$ cat src/rtl/mem_access_ctrl_pkg.sv
// rtl/mem_access_ctrl_pkg.sv - shared constants and helpers for the memory access controller
package mem_ctrl_pkg;

    typedef logic [1:0] mem_type_t;

    // Access sizes
    localparam mem_type_t MEM_B = 2'b00;
    localparam mem_type_t MEM_H = 2'b01;
    localparam mem_type_t MEM_W = 2'b10;

    // FSM encoding
    localparam logic [1:0] ST_IDLE = 2'd0;
    localparam logic [1:0] ST_RD   = 2'd1;
    localparam logic [1:0] ST_WR   = 2'd2;
    localparam logic [1:0] ST_DONE = 2'd3;

    // Width of the wait-state counter
    localparam int CNT_W = 4;

    // Halfwords need an even address, words (and the unused 2'b11 code) a multiple of four
    function automatic logic is_misaligned(input mem_type_t t, input logic [1:0] off);
        case (t)
            MEM_B:   return 1'b0;
            MEM_H:   return off[0];
            default: return off != 2'b00;
        endcase
    endfunction

endpackage

$ cat src/rtl/mem_access_ctrl_if.sv
// rtl/mem_access_ctrl_if.sv - pipeline-side and RAM-side signal bundle of the controller
interface mem_access_ctrl_if;
    import mem_ctrl_pkg::*;

    // Pipeline side
    logic        mem_ren;
    logic        mem_wen;
    mem_type_t   mem_type;
    logic        mem_signed;
    logic [31:0] mem_addr;
    logic [31:0] mem_wdata;
    logic        flush;
    logic [31:0] mem_rdata;
    logic        stall;
    logic        exc_adel;
    logic        exc_ades;
    logic [31:0] bad_vaddr;

    // RAM side
    logic        ram_cs;
    logic        ram_we;
    logic [31:0] ram_addr;
    logic [31:0] ram_din;
    logic [31:0] ram_dout;

    modport slave (
        input  mem_ren, mem_wen, mem_type, mem_signed, mem_addr, mem_wdata, flush, ram_dout,
        output mem_rdata, stall, exc_adel, exc_ades, bad_vaddr, ram_cs, ram_we, ram_addr, ram_din
    );

    modport master (
        output mem_ren, mem_wen, mem_type, mem_signed, mem_addr, mem_wdata, flush, ram_dout,
        input  mem_rdata, stall, exc_adel, exc_ades, bad_vaddr, ram_cs, ram_we, ram_addr, ram_din
    );

endinterface

$ cat src/rtl/mem_access_ctrl_align.sv
// rtl/mem_access_ctrl_align.sv - lane extraction, lane merge and alignment check
module mem_align
    import mem_ctrl_pkg::*;
(
    input  mem_type_t   acc_type,
    input  logic        sign_ext,
    input  logic [1:0]  byte_off,
    input  logic [31:0] rword,
    input  logic [31:0] wdata,
    output logic [31:0] load_data,
    output logic [31:0] merged,
    output logic        misaligned
);

    logic [7:0]  rbyte;
    logic [15:0] rhalf;

    assign rbyte      = rword[{byte_off, 3'b000} +: 8];
    assign rhalf      = rword[{byte_off[1], 4'b0000} +: 16];
    assign misaligned = is_misaligned(acc_type, byte_off);

    // Right-justify and extend the load lane; splice the store lane into the old word
    always_comb begin
        load_data = rword;
        merged    = wdata;
        case (acc_type)
            MEM_B: begin
                load_data = {{24{sign_ext & rbyte[7]}}, rbyte};
                merged    = rword;
                merged[{byte_off, 3'b000} +: 8] = wdata[7:0];
            end
            MEM_H: begin
                load_data = {{16{sign_ext & rhalf[15]}}, rhalf};
                merged    = rword;
                merged[{byte_off[1], 4'b0000} +: 16] = wdata[15:0];
            end
            default: begin
                load_data = rword;
                merged    = wdata;
            end
        endcase
    end

endmodule

$ cat src/rtl/mem_access_ctrl.sv
// rtl/mem_access_ctrl.sv - MEM-stage controller turning B/H/W accesses into word RAM cycles
module mem_access_ctrl
    import mem_ctrl_pkg::*;
#(
    parameter int WAIT_CYCLES = 1
) (
    input  logic             clk,
    input  logic             rst,
    mem_access_ctrl_if.slave bus
);

    logic [1:0]       state;
    logic [CNT_W-1:0] cnt;
    mem_type_t        lat_type;
    logic             lat_signed;
    logic [1:0]       lat_off;
    logic [31:0]      lat_wdata;
    logic             lat_store;
    logic [31:0]      rdata_q;
    logic             adel_q;
    logic             ades_q;
    logic [31:0]      bva_q;
    logic [31:0]      ram_addr_q;
    logic [31:0]      ram_din_q;

    logic             req;
    logic             in_idle;
    logic             last;
    mem_type_t        al_type;
    logic             al_signed;
    logic [1:0]       al_off;
    logic [31:0]      al_wdata;
    logic [31:0]      load_data;
    logic [31:0]      merged;
    logic             misaligned;

    assign req     = bus.mem_ren | bus.mem_wen;
    assign in_idle = (state == ST_IDLE);
    assign last    = (cnt == CNT_W'(WAIT_CYCLES - 1));

    // The alignment check looks at the live request; extraction and merge use the latched one
    assign al_type   = in_idle ? bus.mem_type       : lat_type;
    assign al_signed = in_idle ? bus.mem_signed     : lat_signed;
    assign al_off    = in_idle ? bus.mem_addr[1:0]  : lat_off;
    assign al_wdata  = in_idle ? bus.mem_wdata      : lat_wdata;

    mem_align u_align (
        .acc_type   (al_type),
        .sign_ext   (al_signed),
        .byte_off   (al_off),
        .rword      (bus.ram_dout),
        .wdata      (al_wdata),
        .load_data  (load_data),
        .merged     (merged),
        .misaligned (misaligned)
    );

    // Hold the pipeline until DONE; a flushed request in IDLE never stalls
    assign bus.stall     = rst & req & (state != ST_DONE) & ~(in_idle & bus.flush);
    assign bus.ram_cs    = rst & ((state == ST_RD) | (state == ST_WR));
    assign bus.ram_we    = rst & (state == ST_WR);
    assign bus.ram_addr  = ram_addr_q;
    assign bus.ram_din   = ram_din_q;
    assign bus.mem_rdata = rdata_q;
    assign bus.exc_adel  = adel_q;
    assign bus.exc_ades  = ades_q;
    assign bus.bad_vaddr = bva_q;

    // FSM, wait counter and datapath registers
    always_ff @(posedge clk or negedge rst) begin
        if (!rst) begin
            state      <= ST_IDLE;
            cnt        <= '0;
            lat_type   <= MEM_B;
            lat_signed <= 1'b0;
            lat_off    <= 2'b00;
            lat_wdata  <= '0;
            lat_store  <= 1'b0;
            rdata_q    <= '0;
            adel_q     <= 1'b0;
            ades_q     <= 1'b0;
            bva_q      <= '0;
            ram_addr_q <= '0;
            ram_din_q  <= '0;
        end else begin
            case (state)
                ST_IDLE: begin
                    cnt <= '0;
                    if (req && !bus.flush) begin
                        lat_type   <= bus.mem_type;
                        lat_signed <= bus.mem_signed;
                        lat_off    <= bus.mem_addr[1:0];
                        lat_wdata  <= bus.mem_wdata;
                        lat_store  <= bus.mem_wen;
                        if (misaligned) begin
                            adel_q  <= ~bus.mem_wen;
                            ades_q  <= bus.mem_wen;
                            bva_q   <= bus.mem_addr;
                            rdata_q <= '0;
                            state   <= ST_DONE;
                        end else begin
                            ram_addr_q <= {2'b00, bus.mem_addr[31:2]};
                            if (bus.mem_wen && bus.mem_type == MEM_W) begin
                                ram_din_q <= bus.mem_wdata;
                                state     <= ST_WR;
                            end else begin
                                state <= ST_RD;
                            end
                        end
                    end
                end
                ST_RD: begin
                    if (last) begin
                        cnt <= '0;
                        if (lat_store) begin
                            ram_din_q <= merged;
                            state     <= ST_WR;
                        end else begin
                            rdata_q <= load_data;
                            state   <= ST_DONE;
                        end
                    end else begin
                        cnt <= cnt + 1'b1;
                    end
                end
                ST_WR: begin
                    if (last) begin
                        cnt   <= '0;
                        state <= ST_DONE;
                    end else begin
                        cnt <= cnt + 1'b1;
                    end
                end
                default: begin
                    adel_q <= 1'b0;
                    ades_q <= 1'b0;
                    state  <= ST_IDLE;
                end
            endcase
        end
    end

endmodule

$ cat src/flat_wrapper.sv
// flat-port wrapper written by rule: the top's interface ports become plain ports
module mem_access_ctrl_flat import mem_ctrl_pkg::*;
#(
    parameter int WAIT_CYCLES = 1
)
  (clk, rst, bus_mem_ren, bus_mem_wen, bus_mem_type, bus_mem_signed, bus_mem_addr, bus_mem_wdata, bus_flush, bus_ram_dout, bus_mem_rdata, bus_stall, bus_exc_adel, bus_exc_ades, bus_bad_vaddr, bus_ram_cs, bus_ram_we, bus_ram_addr, bus_ram_din);
  mem_access_ctrl_if bus_i ();
  input  logic clk;
  input  logic rst;
  input wire logic [$bits(bus_i.mem_ren)-1:0] bus_mem_ren;
  input wire logic [$bits(bus_i.mem_wen)-1:0] bus_mem_wen;
  input wire logic [$bits(bus_i.mem_type)-1:0] bus_mem_type;
  input wire logic [$bits(bus_i.mem_signed)-1:0] bus_mem_signed;
  input wire logic [$bits(bus_i.mem_addr)-1:0] bus_mem_addr;
  input wire logic [$bits(bus_i.mem_wdata)-1:0] bus_mem_wdata;
  input wire logic [$bits(bus_i.flush)-1:0] bus_flush;
  input wire logic [$bits(bus_i.ram_dout)-1:0] bus_ram_dout;
  output wire logic [$bits(bus_i.mem_rdata)-1:0] bus_mem_rdata;
  output wire logic [$bits(bus_i.stall)-1:0] bus_stall;
  output wire logic [$bits(bus_i.exc_adel)-1:0] bus_exc_adel;
  output wire logic [$bits(bus_i.exc_ades)-1:0] bus_exc_ades;
  output wire logic [$bits(bus_i.bad_vaddr)-1:0] bus_bad_vaddr;
  output wire logic [$bits(bus_i.ram_cs)-1:0] bus_ram_cs;
  output wire logic [$bits(bus_i.ram_we)-1:0] bus_ram_we;
  output wire logic [$bits(bus_i.ram_addr)-1:0] bus_ram_addr;
  output wire logic [$bits(bus_i.ram_din)-1:0] bus_ram_din;
  assign bus_i.mem_ren = bus_mem_ren;
  assign bus_i.mem_wen = bus_mem_wen;
  assign bus_i.mem_type = bus_mem_type;
  assign bus_i.mem_signed = bus_mem_signed;
  assign bus_i.mem_addr = bus_mem_addr;
  assign bus_i.mem_wdata = bus_mem_wdata;
  assign bus_i.flush = bus_flush;
  assign bus_i.ram_dout = bus_ram_dout;
  assign bus_mem_rdata = bus_i.mem_rdata;
  assign bus_stall = bus_i.stall;
  assign bus_exc_adel = bus_i.exc_adel;
  assign bus_exc_ades = bus_i.exc_ades;
  assign bus_bad_vaddr = bus_i.bad_vaddr;
  assign bus_ram_cs = bus_i.ram_cs;
  assign bus_ram_we = bus_i.ram_we;
  assign bus_ram_addr = bus_i.ram_addr;
  assign bus_ram_din = bus_i.ram_din;
  mem_access_ctrl #(.WAIT_CYCLES(WAIT_CYCLES)) u_core (.clk(clk), .rst(rst), .bus(bus_i));
endmodule
$ cat config.mk
export PLATFORM = asap7
export DESIGN_NAME = mem_access_ctrl_flat
export DESIGN_NICKNAME = d
export VERILOG_FILES = /design/src/rtl/mem_access_ctrl_pkg.sv /design/src/rtl/mem_access_ctrl_if.sv /design/src/rtl/mem_access_ctrl_align.sv /design/src/rtl/mem_access_ctrl.sv /design/src/flat_wrapper.sv
export SDC_FILE = /design/constraint.sdc
export NUM_CORES = 1
export LEC_CHECK = 0
export BUFFER_PORTS_ARGS = -buffer_cell BUFx2_ASAP7_75t_R
export CAP_MARGIN = 20
export CORE_MARGIN = 3
export CORE_UTILIZATION = 40
export CORNER = TC
export DETAILED_ROUTE_END_ITERATION = 16
export HOLD_SLACK_MARGIN = 12.0
export MAX_ROUTING_LAYER = M5
export PLACE_DENSITY_LB_ADDON = 0.3
export SYNTH_ARGS = -nofsm -noshare
export SYNTH_HDL_FRONTEND = slang
export SYNTH_SLANG_ARGS = --single-unit
$ cat constraint.sdc
# times in ps, capacitances in fF
create_clock -name clk -period 345 [get_ports clk]
set_input_delay 34.5 -clock clk [delete_from_list [all_inputs] [get_ports clk]]
set_output_delay 34.5 -clock clk [all_outputs]
set_load 2 [all_outputs]
* Word-level counts from Yosys, hierarchy flattened *
Index checks and enable logic that the tools add are counted.

cells by class
  mux-type cells = 35
  $add $sub $neg = 3
  shifts and indexed selects = 6
  bitwise logic cells = 14
  equality and inequality tests = 13
  reductions and logical operators = 17

operator list
  kind                     number
  $mux 32                  10
  $pmux 32 s2              4
  $bwmux 32                2
  $shift 16x7->32 const A  1
  $shift 8x7->32 const A   1
  $shiftx 16x7->32         1
  $shiftx 32x6->16         1
  $shiftx 32x6->8          1
  $shiftx 8x7->32          1
  $mux 2                   7
  $neg 5->7                2
  $ne 2x2->1 const B       6
  $reduce_and 3->1         4
  $and 1x1->1              8
  $pmux 4 s2               1
  $mux 1                   6
  $ne 2x1->1 const B       3
  $pmux 1 s2               3
  $pmux 2 s3               1
  $reduce_and 6->1         1
  $reduce_bool 2->1        3
  $reduce_and 5->1         1
  $add 4x1->4 const B      1
  $eq 2x1->1 const B       2
  other kinds (10)         17

storage, ports and cells
  bits in registers = 172
  output and inout port bits = 133
  logic and storage cells = 101
  input bits = 104

* Logic depth before layout (Yosys ltp) *
Gate-level depths: netlist (run 1).

  depth in word-level cells = 9
  gate-level depth with buffers = 10
  mapped depth without buffers = 6

* Modules after synthesis *
Synthesis (run 1) repeated with hierarchy kept, for this count alone.

unflattened totals
  cells, all modules = 1093
  area, all modules = 146.092 um2

modules (own cells, without submodules)
  module           area each (um2)  cells an instance  instances  seq. area each (um2)
  mem_access_ctrl  124.732          889                1          65.202
  mem_align        21.360           204                1          0.000

* Worst setup path after synthesis (run 1) *
OpenSTA, ideal clock, no wires.

  path type = register -> register
  start point = reg u_core.state[0]
  end point = reg u_core.ram_din_q[5], in the netlist u_core.bus.ram_din[5]
  path buffers = 4
  arrival = 299.5 ps
  setup slack = 17.3 ps
  required time = 316.8 ps
  stages on the path, launching flop included = 11
  path through = DFFASRHQNx1 > BUFx6f > AND3x1 > BUFx6f > OR4x1 > AND3x4 > OAI21x1 > BUFx6f > BUFx6f > OAI21x1 > OAI22x1

between the ends
  longest elaborated chain between the ends = 9
  elaborated cells on any way between the ends = 28
  those cells by class = add/sub: 2; eq/ne: 7; shift: 4; mux: 10; reduce/logical: 5

ends and longest elaborated chain
  element                                   line                                                      RTL
  start, declared                           mem_access_ctrl.sv:12                                     logic [1:0] state;
  start signal, assigned                    mem_access_ctrl.sv:72                                     state <= ST_IDLE;
  start signal, assigned                    mem_access_ctrl.sv:100                                    state <= ST_DONE;
  start signal, assigned                    mem_access_ctrl.sv:105                                    state <= ST_WR;
  $logic_not 2->1                           mem_access_ctrl.sv:38, mem_access_ctrl.sv:86
  $mux 2                                    mem_access_ctrl.sv:44                                     assign al_off = in_idle ? bus.mem_addr[1:0] : lat_off;
  $neg 5->7, on equally long branches       mem_access_ctrl_align.sv:35, mem_access_ctrl_align.sv:30
  $shiftx 16x7->32 (tied with other cells)  mem_access_ctrl_align.sv:35                               merged[{byte_off[1], 4'b0000} +: 16] = wdata[15:0];
  $bwmux 32, on equally long branches       mem_access_ctrl_align.sv:35, mem_access_ctrl_align.sv:30
  $pmux 32 s2                               mem_access_ctrl_align.sv:26                               case (acc_type)
  $mux 32                                   mem_access_ctrl.sv:115                                    if (lat_store) begin
  $mux 32                                   mem_access_ctrl.sv:113                                    if (last) begin
  $pmux 32 s2                               mem_access_ctrl.sv:86                                     case (state)
  end signal, assigned                      mem_access_ctrl.sv:104                                    ram_din_q <= bus.mem_wdata;
  end signal, assigned                      mem_access_ctrl.sv:116                                    ram_din_q <= merged;
  end, declared                             mem_access_ctrl.sv:24                                     logic [31:0] ram_din_q;

Parallel ways exist; a longest one is shown, timed or not. The select of a mux whose other input is x is not followed.
A chain may end at the register's enable or synchronous reset.

* Worst setup path after layout (run 1) *
  start point = reg u_core.state[1]
  end point = reg u_core.ram_din_q[19], in the netlist u_core.bus.ram_din[19]

The elaborated chain is that of the path after synthesis.

==> results.cfg, run 1 <==
[cells_and_area]
nNetsFinal = 1877
final_common_cell = BUFx2
utilization = 0.585
drive_above_1_share = 0.469
num_antenna_cells = 0
fillers = 1850
final_cell_mix = BUFx2, DFFASRHQNx1, TIEHIx1, INVx1, AO21x1
syn_to_final_growth_pct = 44.1

[timing]
relSlewSlack = 0.0217
fmaxAchievable_mhz = 2850
period_needed_ps = 351
finalCritPeriodShare = 1.02
setup_viol = 34
hold_ws_ps = 16.6
finalHoldViolations = 0
worstMarginPinSlew_ps = 313
skew_ps = 5.75
layout_setup_ws_ps = -6.03
rsz0062_at_grt = yes
drv_slew = 0

[worst_setup_path]
critPathLaunchType = flip-flop
rr_startpoint = u_core.state[1]$_DFFE_PN0P_
slowest_delay_ps = 77
r2r_end = u_core.bus.ram_din[19]$_DFFE_PN0P_
cp-end-kind = flip-flop
reg2reg_setup_slack_ps = -6
critPathArrivalTime_ps = 419
crit_chain = BUFx6f > AND3x4 > OR4x1 > AND3x4 > OAI21x1 > BUFx6f > BUFx24 > OA21x2 > AO21x2
worstRegToRegCells = 9
crit_fanout = 7
crit_slowest_cell = DFFASRHQNx1
critPathKind = flip-flop to flip-flop
worstPathRequired_ps = 413

[power_and_ir_drop]
netSwitchingFraction = 0.407
power_switching_mw = 1.71
internal_power_mw = 2.49
p_comb_frac = 0.606
leakage_nw = 158
p_seq_frac = 0.274
ir_drop_mv = 6.79
power.density_nw_per_um2 = 20400
p_clk_frac = 0.120

[logic_synthesis]
yosysUniqueCellTypes = 38
synthTopCellsByArea = DFFASRHQNx1, AO21x1, NOR2x1
netlist_instances = 1024
syn_area_per_cell_um2 = 0.139
yosysSeqAreaShare = 0.457
synth_top_cell_by_area = DFFASRHQNx1
synth.ff_latch_count = 172
synth_top_cell_area_share = 0.457
synth_area_um2 = 143
ys_warn_count = 1

[placement]
gp_congestion = 0.663
place_ws_ps = 8.11
port_buffers = 234
dp_hpwl_um = 3400

[clock_network]
clkSlewWorstSetupHoldPaths_ps = 17
clockRootBuffer = BUFx4
cts_max_level = 4
clock-sinks = 172
cts_tree = built
numCtsBuffers = 17
clockBufferDepth = 2
worstSkewPairLatency_ps = 89

[route]
vias = 13199
wire_per_inst_um = 2.55
wirelength_um = 4900
first_iter_violations = 370
route.detailed.drc = 0
drtAntennaViolNets = 0
m3_length_um = 2290
drtPass1Iterations = 4
wl_m4_um = 656
wl_m2_um = 1650
vias_per_cell = 6.86

[hold_path]
hold_start = bus_mem_wen
hp-class = input pin to flip-flop
hold_depth = 4
hold_path_end = u_core.lat_store$_DFFE_PN0P_

[die]
die_x_um = 24.9
dieArea_um2 = 619
ioPinCount = 237
row_count = 69
core_um2 = 351
die_y_um = 24.9
initial_utilization = 0.406

[grt]
overflow = 0
grt_pass1_wl_um = 6980
grt_max_degree = 105
grt_usage = 0.118
grt_pass1_vias = 11701

[outcome]
status = finished with violations
violations = setup timing

[job]
cap_violations = 0
[logic make-up (layout without fill, tap and decap cells)]
group / after synthesis / after routing / share of synthesized area
simple gates: 234 / 235 / 0.147
compound gates: 390 / 394 / 0.299
flops: 172 / 172 / 0.457
other cells: 2 / 174 / 0.000614
buf+inv: 226 / 811 / 0.0959
[per-layer routing]
layer  track usage  up-vias  share of wire
M1               -     4800              -
M2           0.195     7086           0.34
M3           0.177     1101           0.47
M4          0.0338      212           0.13
M5          0.0374        0          0.062
M6               -        0              0
M7               -        -              0
[area by class of cell]
cell class,instances,area [um^2],share of cell area
inverter,151,6.68,0.0325
clock buffer,21,4.16,0.0202
clock inverter,11,0.991,0.00482
multi-input combinational,629,65.4,0.318
sequential,172,65.2,0.317
tie,174,7.61,0.0370
timing repair buffer,628,51.4,0.250
tap,138,4.02,0.0196
[state kept, by name, indices dropped and copies added, names as in the netlist]
register and count:
u_core.bus.bad_vaddr 32, u_core.state 2, u_core.cnt 4, u_core.lat_store 1, u_core.bus.exc_ades 1, u_core.bus.ram_addr 30
u_core.lat_signed 1, u_core.lat_wdata 32, u_core.lat_type 2, u_core.bus.mem_rdata 32, u_core.bus.exc_adel 1, u_core.lat_off 2
u_core.bus.ram_din 32
[repair_timing]
item,in CTS,in global routing
hold buffers,297,5
resized for setup,19,59
setup buffers,5,13
setup endpoints to repair,2,98
gates cloned,5,13
endpoints found under the hold margin,199,28
pin swaps,3,21
[critical path: cells and delay by family, from the launching register on]
kind	cells	cell delay (ps)
AOI/OAI and AO/OA	3	63
and+or+nand+nor	3	100
buffers and inverters	3	88
DFF	1	77
[metrics by stage]
stage,instances,setup TNS (ps),instance area [um^2],power (mW)
floorplan,1196,0,150,2.79
global placement,1555,0,171,3.32
detailed placement,1555,0,171,3.33
CTS,1894,-6.97,200,4.06
global route,1924,-302,205,4.34
finish,1924,-91.3,205,4.20
[synth_stat cells, drive strengths merged]
master,n
INV,151
NAND3,2
DFFASRHQN,172
NAND2,44
OAI21,34
AO22,23
AOI221,2
OA211,6
NOR2,109
AND4,6
AOI211,11
AO21,161
OA22,3
AO32,10
AOI22,1
TIELO,1
AND3,20
AO221,31
OA31,1
OR2,6
OR4,7
OR3,21
OA222,1
BUF,75
OA21,89
OAI22,7
AO222,3
TIEHI,1
AND2,19
AOI21,7
[power groups by stage]
stage	clock, mW	sequential [mW]	combinational [mW]
4_1_cts	0.508	1.15	2.40
5_1_grt	0.526	1.17	2.65
6_report	0.502	1.15	2.55
3_3_place_gp	0	1.16	2.16
2_1_floorplan	0	1.13	1.66
3_5_place_dp	0	1.16	2.17
[worst max path at each step]
stage | from | end | slack (ps)
detailed placement | u_core.state[0]$_DFFE_PN0P_ | u_core.bus.mem_rdata[18]$_DFFE_PN0P_ | 8
floorplan | u_core.state[0]$_DFFE_PN0P_ | u_core.bus.ram_din[5]$_DFFE_PN0P_ | 17
CTS | u_core.state[0]$_DFFE_PN0P_ | bus_ram_cs | -7
finish | u_core.state[1]$_DFFE_PN0P_ | u_core.bus.ram_din[19]$_DFFE_PN0P_ | -6
global route | u_core.state[1]$_DFFE_PN0P_ | u_core.bus.ram_din[29]$_DFFE_PN0P_ | -12
global placement | u_core.state[1]$_DFFE_PN0P_ | u_core.bus.ram_din[21]$_DFFE_PN0P_ | 12
Power figures use the tool's default switching activity.
==> inputs of run 2 (changes only) <==
--- a/config.mk
+++ b/config.mk
@@ -8,12 +8,13 @@
 export BUFFER_PORTS_ARGS = -buffer_cell BUFx2_ASAP7_75t_R
 export CAP_MARGIN = 20
 export CORE_MARGIN = 3
-export CORE_UTILIZATION = 40
+export CORE_UTILIZATION = 50
 export CORNER = TC
 export DETAILED_ROUTE_END_ITERATION = 16
 export HOLD_SLACK_MARGIN = 12.0
 export MAX_ROUTING_LAYER = M5
 export PLACE_DENSITY_LB_ADDON = 0.3
+export REMOVE_ABC_BUFFERS = 1
 export SYNTH_ARGS = -nofsm -noshare
 export SYNTH_HDL_FRONTEND = slang
 export SYNTH_SLANG_ARGS = --single-unit
==> run 2 against run 1 <==
The flow still finishes with violations (setup timing). Hold slack worse by 0.78 ps. Clock skew is 0.73 ps higher. Sequential cell count stayed put. Die area is 15% lower. Sequential share of layout area is 0.42 points higher. Sequential power hardly changed. Final area is 1.3% lower. Cell count is 1.1% lower. Core utilization is 15 points higher. Via count is 1.0% higher. Wire length is 1.9% lower. Setup slack worse by 2.8 ps.
==> results.cfg, run 2 (synthesis results as in run 1) <==
[timing]
drv_slew = 0
skew_ps = 6.48
finalCritPeriodShare = 1.03
finalHoldViolations = 0
worstMarginPinSlew_ps = 254
setup_viol = 39
rsz0062_at_grt = yes
fmaxAchievable_mhz = 2830
relSlewSlack = 0.207
period_needed_ps = 354
layout_setup_ws_ps = -8.81

[clock_network]
cts_max_level = 4
worstSkewPairLatency_ps = 87
numCtsBuffers = 17
clkSlewWorstSetupHoldPaths_ps = 19
cts_tree = built
clockBufferDepth = 2
clock-sinks = 172
clockRootBuffer = BUFx4

[job]
cap_violations = 0

[worst_setup_path]
critPathKind = flip-flop to flip-flop
crit_fanout = 19
critPathArrivalTime_ps = 421
crit_chain = BUFx6f > AND3x4 > OR4x1 > AND3x4 > OR2x2 > BUFx6f > NAND2x1 > OA21x2
critPathLaunchType = flip-flop
worstPathRequired_ps = 412
cp-end-kind = flip-flop
slowest_delay_ps = 80
crit_slowest_cell = DFFASRHQNx1

[route]
vias = 13334
route.detailed.drc = 0
drtPass1Iterations = 4
wire_per_inst_um = 2.52
wirelength_um = 4800
vias_per_cell = 7.01
first_iter_violations = 334
drtAntennaViolNets = 0

[cells_and_area]
drive_above_1_share = 0.465
num_antenna_cells = 0
final_cell_mix = BUFx2, DFFASRHQNx1, TIEHIx1, INVx1, AO21x1
fin_cells = 1903
utilization = 0.731
syn_to_final_growth_pct = 42.2
final_common_cell = BUFx2
nNetsFinal = 1872

[grt]
grt_pass1_wl_um = 6920
grt_pass1_vias = 11804
grt_max_degree = 122
grt_usage = 0.135
overflow = 0

[placement]
dp_cells = 1545
gp_congestion = 0.670
dp_hpwl_um = 3240
port_buffers = 234
place_ws_ps = -6.87

[power_and_ir_drop]
power_switching_mw = 1.71
p_comb_frac = 0.600
power.density_nw_per_um2 = 20500
p_clk_frac = 0.123
ir_drop_mv = 6.61
p_seq_frac = 0.277
internal_power_mw = 2.44
netSwitchingFraction = 0.412
leakage_nw = 152

[outcome]
violations = setup timing
status = finished with violations

[die]
ioPinCount = 237
row_count = 61
die_y_um = 22.9
core_um2 = 277
die_x_um = 22.9
dieArea_um2 = 524
initial_utilization = 0.514

[hold_path]
hp-class = input pin to flip-flop
==> run 2: per-layer routing <==
layer	track usage	wire length [um]	vias to the layer above
M1	-	-	4784
M2	0.222	1480	7047
M3	0.213	2350	1312
M4	0.0409	768	191
M5	0.0305	210	0
M6	-	0	0
M7	-	0	-
==> run 2: power groups by stage <==
stage               registers, mW  logic [mW]  clock network, mW
finish                       1.15        2.49              0.511
detailed placement           1.16        2.20                  0
CTS                          1.15        2.35              0.513
global placement             1.15        2.18                  0
global route                 1.17        2.59              0.530
floorplan                    1.17        1.50                  0
==> run 2: through the flow <==
step | instance area (um^2) | hold slack [ps] | setup TNS [ps] | total power [mW]
global route | 203 | 12.2 | -450 | 4.28
detailed placement | 171 | 46.5 | -37.0 | 3.36
global placement | 171 | 47.2 | -3.45 | 3.33
CTS | 198 | 12.1 | -5.88 | 4.01
floorplan | 143 | 13.3 | -40270 | 2.67
finish | 203 | 15.8 | -159 | 4.16
==> run 2: timing repair <==
item,4_1_cts,5_1_grt
setup buffers,3,23
gates cloned,2,4
hold buffers,287,7
resized for setup,5,33
pin swaps,1,22
endpoints found under the setup margin,43,72
hold endpoints to repair,203,7
==> run 2: critical path: cells and delay by family, from the launching register on <==
kind / cells / cell delay (ps)
buffers and inverters: 2 / 64
AO/OA/AOI/OAI: 1 / 24
flip-flops: 1 / 80
AND/OR/NAND/NOR: 5 / 155
==> run 2: final cells by class <==
type | instances | area, um^2
flip-flops and latches | 172 | 65.2
repair buffers | 625 | 49.5
tie cells | 174 | 7.61
clock buffers | 20 | 3.95
multi-input cells | 627 | 64.9
inverters | 151 | 6.63
fillers | 1265 | 74.7
well taps | 122 | 3.56
clock inverters | 12 | 1.46
==> run 2: path summary, 6_finish.rpt <==
| kind | from | endpoint | slack, ps | cells after the start |
|---|---|---|---|---|
| setup / recovery | u_core.state[0]$_DFFE_PN0P_ | u_core.bus.ram_addr[15]$_DFFE_PN0P_ | -9 | 8 |
| hold / removal | bus_ram_dout[31] | u_core.bus.mem_rdata[31]$_DFFE_PN0P_ | 16 | 4 |
| setup reg to reg | u_core.state[0]$_DFFE_PN0P_ | u_core.bus.ram_addr[15]$_DFFE_PN0P_ | -9 | 8 |
| hold reg to reg | u_core.bus.ram_din[5]$_DFFE_PN0P_ | u_core.bus.ram_din[5]$_DFFE_PN0P_ | 57 | 1 |
| max in group asynchronous | rst | u_core.lat_wdata[15]$_DFFE_PN0P_ | 220 | 5 |
| min in group asynchronous | rst | u_core.state[0]$_DFFE_PN0P_ | 24 | 5 |
==> inputs of run 3 (changes only) <==
--- a/config.mk
+++ b/config.mk
@@ -11,7 +11,6 @@
 export CORE_UTILIZATION = 50
 export CORNER = TC
 export DETAILED_ROUTE_END_ITERATION = 16
-export HOLD_SLACK_MARGIN = 12.0
 export MAX_ROUTING_LAYER = M5
 export PLACE_DENSITY_LB_ADDON = 0.3
 export REMOVE_ABC_BUFFERS = 1
==> constraint.sdc (replaced) <==
# times in ps, capacitances in fF
create_clock -name clk -period 300 [get_ports clk]
set_input_delay 90 -clock clk [delete_from_list [all_inputs] [get_ports clk]]
set_output_delay 90 -clock clk [all_outputs]
set_load 2 [all_outputs]
==> run 3 against run 2 <==
Cell count fell by 11%. Wire length is 0.21% higher. Register-to-register slack lost 74 ps. Sequential cell count stayed put. The flow still finishes with violations (setup timing). Hold slack got worse by 1.0 ps. Via count is 5.7% lower. Core utilization fell by 1.4 points. Die area did not move. Clock skew is 1.3 ps higher.
==> results.cfg, run 3 (synthesis results as in run 1) <==
[worst_setup_path]
critPathKind = flip-flop to flip-flop
crit_fanout = 7
crit_slowest_cell = DFFASRHQNx1
cp-end-kind = flip-flop
reg2reg_setup_slack_ps = -83
critPathLaunchType = flip-flop
slowest_delay_ps = 70
path_common_cell = BUFx12f
crit_chain = BUFx6f > BUFx3 > BUFx12f > AND3x4 > OR4x1 > AND3x4 > OAI21x1 > BUFx6f > BUFx12f > BUFx12f > NOR2x2 > AO21x2
worstPathRequired_ps = 380
startpoint = u_core.state[0]$_DFFE_PN0P_
r2r_end = u_core.bus.ram_din[20]$_DFFE_PN0P_
critPathArrivalTime_ps = 463
path_buf_inv = 6
rr_startpoint = u_core.state[0]$_DFFE_PN0P_
worstRegToRegCells = 12
crit_family = buffers and inverters

[timing]
relSlewSlack = 0.264
worstMarginPinSlew_ps = 236
hold_ws_ps = 14.8
skew_ps = 7.80
layout_setup_ws_ps = -83.2
drv_slew = 0
finalCritPeriodShare = 1.28
period_needed_ps = 383
setup_viol = 170
rsz0062_at_grt = yes
finalHoldViolations = 0
fmaxAchievable_mhz = 2610

[route]
first_iter_violations = 389
drtPass1Iterations = 4
wl_m2_um = 1500
route.detailed.drc = 0
vias_per_cell = 7.41
vias = 12580
wl_m4_um = 800
wirelength_um = 4810
m3_length_um = 2220
wire_per_inst_um = 2.83
drtAntennaViolNets = 0

[job]
cap_violations = 0

[placement]
gp_congestion = 0.660
place_ws_ps = -46.2
dp_hpwl_um = 3300
dpl-instance-area_um2 = 176
dp_cells = 1597
port_buffers = 234

[power_and_ir_drop]
leakage_nw = 166
power.density_nw_per_um2 = 25500
ir_drop_mv = 8.60
p_total_mw = 5.07

[die]
row_count = 61
dieArea_um2 = 524
core_um2 = 277
ioPinCount = 237
die_y_um = 22.9
die_x_um = 22.9
initial_utilization = 0.514

[hold_path]
hp-class = input pin to async pin

[cells_and_area]
final_cell_area_um2 = 199
fin_cells = 1698
drive_above_1_share = 0.423
final_common_cell = BUFx2
num_antenna_cells = 0
syn_to_final_growth_pct = 39.5
nNetsFinal = 1667
final_cell_mix = BUFx2, DFFASRHQNx1, TIEHIx1, INVx1, AO21x1

[outcome]
status = finished with violations
violations = setup timing

[grt]
use_m2 = 0.211
overflow = 0
grt_pass1_vias = 10560
grt_usage = 0.127
grt.m4_usage = 0.0458
grt_pass1_wl_um = 6440
gr-usage-m3 = 0.188
grt_max_degree = 110
top_usage_layer = M2

[clock_network]
clockRootBuffer = BUFx4
clkSlewWorstSetupHoldPaths_ps = 22
cts_max_level = 4
clock-sinks = 172
cts_tree = built
clockBufferDepth = 2
numCtsBuffers = 17
worstSkewPairLatency_ps = 90
==> run 3: area by class of cell <==
type	instances	area, um^2
Fill cell	1334	78.6
Multi-Input combinational cell	633	68.6
Timing Repair Buffer	414	41.6
Sequential cell	172	65.2
Tie cell	174	7.61
Tap cell	122	3.56
Inverter	151	6.74
Clock buffer	19	3.65
Clock inverter	13	1.92
==> run 3: what timing repair did <==
| item | CTS | global route |
|---|---|---|
| setup endpoints to repair | 159 | 171 |
| hold buffers | 1 | 0 |
| cloned | 9 | 26 |
| endpoints found under the hold margin | 3 | 0 |
| setup buffers | 11 | 24 |
| pin swaps | 6 | 19 |
| gates resized for setup | 43 | 151 |
==> run 3: report_power, final <==
group	internal, mW	switching (mW)
clock	0.276	0.287
combinational	1.62	1.53
sequential	1.09	0.257
==> run 3: per-stage QoR <==
stage	utilization	setup TNS [ps]
after floorplan	-	-48116
after global placement	0.635	-4354
after detailed placement	0.635	-4540
after CTS	0.670	-7038
after global routing	0.717	-11269
final	0.717	-10419
==> run 3: worst max path at each step <==
stage,slack (ps),endpoint,cells past startpoint
detailed placement,-46,u_core.bus.mem_rdata[19]$_DFFE_PN0P_,8
global placement,-45,u_core.bus.mem_rdata[0]$_DFFE_PN0P_,7
global route,-87,u_core.bus.ram_din[20]$_DFFE_PN0P_,12
floorplan,-448,u_core.bus.ram_din[10]$_DFFE_PN0P_,6
finish,-83,u_core.bus.ram_din[20]$_DFFE_PN0P_,12
CTS,-75,bus_stall,6
==> run 3: routing by layer <==
| metal | share of wire | vias to the layer above |
|---|---|---|
| M3 | 0.46 | 1293 |
| M7 | 0 | - |
| M1 | - | 4385 |
| M5 | 0.060 | 0 |
| M6 | 0 | 0 |
| M4 | 0.17 | 211 |
| M2 | 0.31 | 6691 |
